$ cat src/rtl/sum_dp_controller.sv
// rtl/sum_dp_controller.sv - Control FSM sequencing the A/Sum accumulate datapath
//
// Purpose: drives the datapath control strobes so the datapath computes
//          Sum = 0+1+...+(N-1), with start/busy/done handshake, per-run limit
//          latch, abort, and a cross-check of the datapath comparator against
//          an internal iteration counter.
// Optional feature: define SUM_DP_CYC_CNT_EN to add the cyc_cnt output.
//
// Ports:
//   clk, rst        clock, asynchronous active-high reset
//   start           run request (only sampled in IDLE)
//   limit           iteration count N, latched on accepted start
//   abort           cancel a run in progress
//   ALtN            datapath comparator result (A < lim_out)
//   lim_out         latched N, comparator operand
//   AsrcSel, ALoad  A mux select (0: zero, 1: A+1) and load enable
//   SumSrcSel,
//   SumLoad         Sum mux select (0: zero, 1: Sum+A) and load enable
//   OutBufSel       Sum tri-state output buffer enable
//   busy, done      not-IDLE flag, one-cycle completion pulse
//   err             sticky comparator/iteration mismatch flag
//   cyc_cnt         (SUM_DP_CYC_CNT_EN only) cycles spent in the last run

module sum_dp_controller #(
    parameter int WIDTH = 8,
    parameter int CNT_W = 16
) (
    input  logic             clk,
    input  logic             rst,
    input  logic             start,
    input  logic [WIDTH-1:0] limit,
    input  logic             abort,
    input  logic             ALtN,
    output logic [WIDTH-1:0] lim_out,
    output logic             AsrcSel,
    output logic             ALoad,
    output logic             SumSrcSel,
    output logic             SumLoad,
    output logic             OutBufSel,
    output logic             busy,
    output logic             done,
    output logic             err
`ifdef SUM_DP_CYC_CNT_EN
    ,
    output logic [CNT_W-1:0] cyc_cnt
`endif
);

    typedef enum logic [2:0] {
        S_IDLE = 3'd0,
        S_INIT = 3'd1,
        S_CMP  = 3'd2,
        S_ADD  = 3'd3,
        S_INC  = 3'd4,
        S_OUT  = 3'd5
    } state_t;

    state_t           r_state;
    state_t           w_next;
    logic [WIDTH-1:0] r_lim;
    logic [WIDTH:0]   r_iter;
    logic             r_err;
    logic             w_start_acc;
    logic             w_abort_acc;
    logic             w_iter_ge;
    logic             w_chk_err;

    assign w_start_acc = (r_state == S_IDLE) && start;
    assign w_abort_acc = (r_state != S_IDLE) && abort;
    // One extra counter bit so iter can reach lim_out even when N is all-ones.
    assign w_iter_ge   = (r_iter >= {1'b0, r_lim});
    // Comparator disagrees with the iteration count in either direction.
    assign w_chk_err   = (r_state == S_CMP) && (ALtN ? w_iter_ge : !w_iter_ge);

    always_ff @(posedge clk or posedge rst) begin
        if (rst) begin
            r_state <= S_IDLE;
            r_lim   <= '0;
            r_iter  <= '0;
            r_err   <= 1'b0;
        end else begin
            r_state <= w_next;
            if (w_start_acc) begin
                r_lim <= limit;
                r_err <= 1'b0;
            end else if (w_chk_err && !w_abort_acc) begin
                r_err <= 1'b1;
            end
            if (r_state == S_INIT) begin
                r_iter <= '0;
            end else if (r_state == S_INC) begin
                r_iter <= r_iter + 1'b1;
            end
        end
    end

    always_comb begin
        w_next    = r_state;
        AsrcSel   = 1'b0;
        ALoad     = 1'b0;
        SumSrcSel = 1'b0;
        SumLoad   = 1'b0;
        OutBufSel = 1'b0;
        done      = 1'b0;
        case (r_state)
            S_IDLE: begin
                if (start) w_next = S_INIT;
            end
            S_INIT: begin
                ALoad   = 1'b1;
                SumLoad = 1'b1;
                w_next  = S_CMP;
            end
            S_CMP: begin
                // A "continue" from the comparator is overridden once the
                // iteration count says the run is already complete.
                if (ALtN && !w_iter_ge) w_next = S_ADD;
                else                    w_next = S_OUT;
            end
            S_ADD: begin
                SumSrcSel = 1'b1;
                SumLoad   = 1'b1;
                w_next    = S_INC;
            end
            S_INC: begin
                AsrcSel = 1'b1;
                ALoad   = 1'b1;
                w_next  = S_CMP;
            end
            S_OUT: begin
                OutBufSel = 1'b1;
                done      = 1'b1;
                w_next    = S_IDLE;
            end
            default: w_next = S_IDLE;
        endcase
        if (w_abort_acc) w_next = S_IDLE;
    end

    assign busy    = (r_state != S_IDLE);
    assign lim_out = r_lim;
    assign err     = r_err;

`ifdef SUM_DP_CYC_CNT_EN
    logic [CNT_W-1:0] r_cyc;

    always_ff @(posedge clk or posedge rst) begin
        if (rst) begin
            r_cyc <= '0;
        end else if (w_start_acc) begin
            r_cyc <= '0;
        end else if (busy && (r_cyc != {CNT_W{1'b1}})) begin
            r_cyc <= r_cyc + 1'b1;
        end
    end

    assign cyc_cnt = r_cyc;
`endif

endmodule

$ cat config.mk
export PLATFORM = ihp-sg13g2
export DESIGN_NAME = sum_dp_controller
export DESIGN_NICKNAME = d
export VERILOG_FILES = /design/src/rtl/sum_dp_controller.sv
export SDC_FILE = /design/constraint.sdc
export NUM_CORES = 1
export LEC_CHECK = 0
export ABC_AREA = 0
export BUFFER_PORTS_ARGS = -buffer_cell sg13g2_buf_2
export CORE_AREA = 24 24 87 90
export DETAILED_ROUTE_END_ITERATION = 6
export DIE_AREA = 0 0 111 114
export GPL_TIMING_DRIVEN = 0
export PLACE_DENSITY = 0.79
export SLEW_MARGIN = 15
export SYNTH_ARGS = -nofsm -noshare
export SYNTH_HDL_FRONTEND = slang
export SYNTH_SLANG_ARGS = --single-unit
export TNS_END_PERCENT = 1
$ cat constraint.sdc
create_clock -name clk -period 2.9 [get_ports clk]
set_clock_uncertainty 0.05 [all_clocks]
set_input_delay 0.435 -clock clk [delete_from_list [all_inputs] [get_ports clk]]
set_output_delay 0.435 -clock clk [all_outputs]
set_load 0.05 [all_outputs]
==> results.md, run 1 <==
- Outcome: complete, no violations
- Die X: 111 µm
- Most numerous cell on the critical path: buf_1
- Fmax: 598 MHz
- Final WL: 3.90 mm
- TritonCTS clock tree: built
- Worst VDD drop: 2.29 mV
- Final min period: 1.67 ns
- Hold Fails Final Rpt: 0
- Worst path slowest cell: dfrbpq_1
- Post-DP HPWL: 3.17 mm
- H-tree depth: 2
- Largest cells by area after synthesis: dfrbpq_1 (50%), mux2_1 (7.1%), nor2b_1 (6.2%)
- Setup CP Type: flip-flop to primary output
- Residual DRC: 0
- P_leak: 101 nW
- Worst-Margin Slew: 0.229 ns
- Max-fanout violation count: 0
- Fraction of layout cells with a size suffix above 1: 22.8%
- Root Buffer: buf_2
- Worst setup SP type: flip-flop
- Row count: 16
- HP Start: lim_out[2]
- Via density: 5.88
- Initial antenna violation count: 0
- Post-CTS Setup Bufs: 0
- Final worst-path cycle share: 57.7%
- I/O pin count: 29
- Area growth, synth to finish: 17.1%
- Max_cap viols: 0
- Final Instance Count excl. Fillers: 162
- Slew headroom: 90.9%
- Avg WL per Cell: 24.1 µm
- Reg2reg setup slack: 1.71 ns
- Die area: 0.0127 mm²
- Worst R2R Path Depth: 7
- Final slew viol count: 0
- All-Layer GR Usage: 4.50%
- Yosys reg bits: 21
- Final core occ: 63.3%
- Ys Warns: 1
- Post-synthesis sequential area ratio: 50.1%
- CTS Hold Bufs: 0
- Setup-failing EPs final: 0
- Final ANT Viol Nets: 0
- Syn_nets: 134
- Inserted Clock Buffers: 5
- Final TNS setup: 0 ns
- Post_cts resized: 0
- Total iterations of the first detailed-routing run: 4
- Routability Congestion: 0.540
- Gr ovfl total: 0
- Final nets: 174
- CTS Buffer Depth: 2
- Predominant post-synthesis flop cell: dfrbpq_1
- PortBufs: 28
- Crit. End Element: primary output
- Clock Sinks: 21
- Top cell type's share of synthesized area: 50.1%
- Max incr delay on CP: 0.22 ns
- Synthesized instance count: 121
- Mapped Area: 0.00205 mm²
- Mean post-synth cell area: 17.0 µm²
- Hold path endpoint: lim_out[2]
- # Taps: 0
- Power Density: 452 mW/mm²
- Cell taking the most area after synthesis: dfrbpq_1
- Initial Util: 54.0%
- Worst-Skew Late Latency: 0.20 ns
- Hold Path Class: flip-flop to flip-flop
- Total number of vias: 953
- Cell with the most instances after synthesis: dfrbpq_1
- Hold depth: 1
- DR iter-0 viols: 69
- Worst-path maximum fanout: 8
- Critical Path AT: 1.19 ns
- Placed cells: 154
- Post-synth cell types: 27
- Area of the core: 0.00380 mm²
- # diodes: 0
- CP required: 2.41 ns
- RR Endpoint: err
- Clock transition at the registers of the reported paths: 0.07 ns
- Chip height: 114 µm
- Largest net degree at the start of global routing: 9
- FF-to-FF Start: r_state[2]
- Top cells by count, synth: dfrbpq_1 (21), nor2b_1 (14), o21ai_1 (11)
- Vias in the first global route: 911
- RSZ-0062 raised after global routing: no
- First-pass GRT wire length: 6.02 mm
- Critical path cell sequence: buf_1, buf_1, nor2_1, o21ai_1, inv_1, buf_2
## through the flow
stage	power (W)	setup WS (ns)	area [µm²]	hold WS [ns]
detailed placement	0.00100	1.46	2340	0.271
CTS	0.00110	1.22	2410	0.292
floorplan	0.000873	1.39	2050	0.242
global placement	0.000984	1.58	2310	0.264
finish	0.00109	1.23	2410	0.288
global route	0.00115	1.08	2410	0.317
## registers in the layout (all words and copies together) (netlist names)
signal / flops
r_state: 3
err: 1
lim_out: 8
r_iter: 9
## cells by family (layout without fill, tap and decap cells)
family          after synthesis  in the layout  synth area share [%]
simple gates                 55             55                  25.5
buf+inv                      10             51                  3.80
xor+xnor                      4              4                  2.83
compound gates               23             23                  10.7
flops                        21             21                  50.1
mux                           8              8                  7.07
## per-layer routing
layer	wire (µm)	up-vias	GRT usage, %
Metal4	91	0	0
Metal5	0	-	0
Metal1	-	508	-
Metal2	2050	423	11.4
Metal3	1750	22	7.19
## placed cells by master, fill, tap and decap left out, types with 3 or more instances in the layout
cell type  netlist  routed
nand2_1          4       4
nor2b_1         14      14
buf_2            0      33
buf_1            3       8
nand3_1          4       4
xor2_1           3       3
a21oi_1          8       8
mux2_1           8       8
inv_1            6       9
and2_1           5       5
o21ai_1         11      11
nor3_1           3       3
nand2b_1         5       5
dfrbpq_1        21      21
nor2_1           8       8
## worst max path at each step
stage                from  endpoint  slack (ns)  depth (start not counted)
2_1_floorplan  r_state[0]     ALoad        1.39                          3
5_1_grt        r_state[0]     ALoad        1.08                          6
6_report       r_state[0]     ALoad        1.23                          6
4_1_cts        r_state[0]     ALoad        1.22                          6
3_3_place_gp   r_state[0]     ALoad        1.58                          5
3_5_place_dp   r_state[0]     ALoad        1.46                          6
## report_power, final
group | switching, W | internal [W]
logic | 0.000275 | 0.000164
clock network | 0.0000621 | 0.0000375
registers | 0.0000478 | 0.000501
total | 0.000385 | 0.000703
## area by class of cell
| cell class | instances | area (µm²) |
|---|---|---|
| clock inverters | 3 | 16.3 |
| plain buffers | 4 | 45.4 |
| fillers | 193 | 1400 |
| inverters | 6 | 32.7 |
| multi-input cells | 90 | 947 |
| flip-flops and latches | 21 | 1030 |
| repair buffers | 33 | 290 |
| clock buffers | 5 | 45.4 |
## critical path, delay by kind of cell (launching register included)
family	cells	cell delay, ns
and+or+nand+nor	1	0.07
buffers and inverters	4	0.49
DFF	1	0.22
AOI/OAI and AO/OA	1	0.21
No activity file was read; power rests on OpenSTA's default activity.
==> run 2: changes to the inputs <==
CORE_AREA = not set   (was 24 24 87 90)
CORE_MARGIN = 24   (was not set)
CORE_UTILIZATION = 53   (was not set)
DIE_AREA = not set   (was 0 0 111 114)
PLACE_DENSITY = 0.8   (was 0.79)
clock period = 1.6 ns   (was 2.9 ns; I/O delays follow)
==> run 2 against run 1 <==
Net effect:
- sequential share of layout area shrank 0.51 points
- register-to-register slack lost 1.3 ns
- via count fell by 1.6%
- worst setup slack lost 1.1 ns
- highest routed layer unchanged
==> results.md, run 2 (synthesized netlist as in run 1, its figures left out) <==
- Outcome: complete, no violations
- Worst VDD drop: 3.97 mV (+73%)
- TritonCTS clock tree: built
- Tot Pwr: 0.00200 W (+83%)
- Clock Sinks: 21 (unchanged)
- Clock transition at the registers of the reported paths: 0.07 ns (about the same)
- Root Buffer: buf_2
- First-pass GRT wire length: 6.51 mm (+8.1%)
- Combinational power share: 40.8% (+0.4 points)
- # diodes: 0 (unchanged)
- Final slew viol count: 0 (unchanged)
- Post-CTS Setup Bufs: 0 (unchanged)
- Worst-Margin Slew: 0.246 ns (+0.0174 ns)
- Worst-Skew Late Latency: 0.21 ns (about the same)
- Power Density: 820 mW/mm² (+81%)
- Fillers: 176 (-8.8%)
- Initial Util: 58.5% (+4.5 points)
- Crit. End Element: primary output
- Residual DRC: 0 (unchanged)
- H-tree depth: 2 (unchanged)
- Final min period: 1.47 ns
- Largest register FFs: 9 (unchanged)
- Die area: 0.0122 mm² (-3.9%)
- Setup CP Type: flip-flop to primary output
- Critical Path AT: 1.18 ns (about the same)
- Post-DP HPWL: 3.16 mm (-0.32%)
- Final worst-path cycle share: 91.7%
- Avg WL per Cell: 24.2 µm (+0.44%)
- I/O pin count: 29 (unchanged)
- Row count: 15 (-1)
- Fraction of layout cells with a size suffix above 1: 22.3% (-0.55 points)
- Routability Congestion: 0.531 (-1.7%)
- Hold Path Class: input pin to flip-flop
- NetSw: 0.000711 W (+85%)
- Die X: 110 µm (-0.68%)
- Gr ovfl total: 0 (unchanged)
- DR iter-0 viols: 65 (-5.8%)
- Switch share: 35.6% (+0.22 points)
- Worst setup SP type: flip-flop
- Final nets: 178 (+2.3%)
- Final ANT Viol Nets: 0 (unchanged)
- Worst-path maximum fanout: 8 (unchanged)
- Largest net degree at the start of global routing: 9 (unchanged)
- Chip height: 110 µm (-3.3%)
- Fmax: 682 MHz
- Final core occ: 69.4% (+6.1 points)
- Final TNS setup: 0 ns (unchanged)
- CTS Buffer Depth: 2 (unchanged)
- Max_cap viols: 0 (unchanged)
- Power share of the clock group: 9.2% (about the same)
- RSZ-0062 raised after global routing: no
- Total iterations of the first detailed-routing run: 4 (unchanged)
- P_leak: 79.8 nW (-21%)
- Most frequent cells in the layout: buf_2 (33), dfrbpq_1 (21), nor2b_1 (14)
- CTS Hold Bufs: 0 (unchanged)
- Inserted Clock Buffers: 5 (unchanged)
- Total number of vias: 938 (-1.6%)
- Initial antenna violation count: 0 (unchanged)
- Max-fanout violation count: 0 (unchanged)
- Vias in the first global route: 985 (+8.1%)
- Hold Fails Final Rpt: 0 (unchanged)
- Post_cts resized: 0 (unchanged)
- CP required: 1.31 ns (-1.10 ns)
- Reg with most FFs: r_iter
- Final WL: 4.01 mm (+2.9%)
- Slew headroom: 90.2% (-0.69 points)
- Commonest non-fill, non-tap cell in the layout: buf_2
- PortBufs: 28 (unchanged)
- Setup-failing EPs final: 0 (unchanged)
- All-Layer GR Usage: 4.95% (+0.45 points)
- Area of the core: 0.00351 mm² (-7.7%)
- Area growth, synth to finish: 18.6%
- # Taps: 0 (unchanged)
- Reg power frac: 50.1% (-0.3 points)
- Cell Int Power: 0.00129 W (+83%)
- Via density: 5.65 (-3.9%)
-- run 2: cell types whose count changed in the layout (fill, tap and decap cells not counted) --
cell	delta
buf_1	+4
-- run 2: worst paths after layout --
kind | from | endpoint | slack, ns | depth (start not counted)
setup reg to reg | r_state[2] | err | 0.38 | 7
hold reg to reg | r_iter[0] | r_iter[1] | 0.28 | 2
setup / recovery | r_state[0] | ALoad | 0.13 | 6
max in group asynchronous | rst | lim_out[2] | 0.88 | 4
min in group asynchronous | rst | r_iter[3] | 0.29 | 3
hold / removal | limit[6] | lim_out[6] | 0.18 | 2
-- run 2: final cells by class --
type	instances	area [µm²]	area share [%]
buffer	4	45.4	1.86
clock inverter	3	16.3	0.671
sequential	21	1030	42.3
inverter	6	32.7	1.34
clock buffer	5	45.4	1.86
multi-input combinational	90	947	38.9
timing repair buffer	37	319	13.1
-- run 2: worst max-delay path, cell delays in order (launching register included) --
cell      delay [ns]
dfrbpq_1        0.22
buf_1           0.11
buf_1           0.17
nor2_1          0.07
o21ai_1         0.19
inv_1           0.06
buf_2           0.14
-- run 2: power by group through the flow --
stage	Clock, W	Combinational, W	Sequential, W
detailed placement	0	0.000805	0.00101
floorplan	0	0.000413	0.00117
global route	0.000218	0.000873	0.00102
global placement	0	0.000777	0.00101
finish	0.000183	0.000814	0.000999
CTS	0.000189	0.000806	0.00100
-- run 2: per-layer routing --
layer   up-vias  wire length, µm  GRT usage, %  part of all wire (%)
Metal5        -                0             0                     0
Metal4        0               52             0                   1.3
Metal3       15             1910          8.01                    48
Metal2      401             2050          12.3                    51
Metal1      522                -             -                     -
-- run 2: metrics by stage --
stage,hold slack [ns],cells,cell area [µm²],setup WS (ns)
floorplan,0.242,121,2050,0.281
CTS,0.170,163,2410,0.105
global placement,0.264,149,2310,0.476
global route,0.140,166,2430,0.0427
detailed placement,0.277,155,2350,0.364
finish,0.176,166,2430,0.134
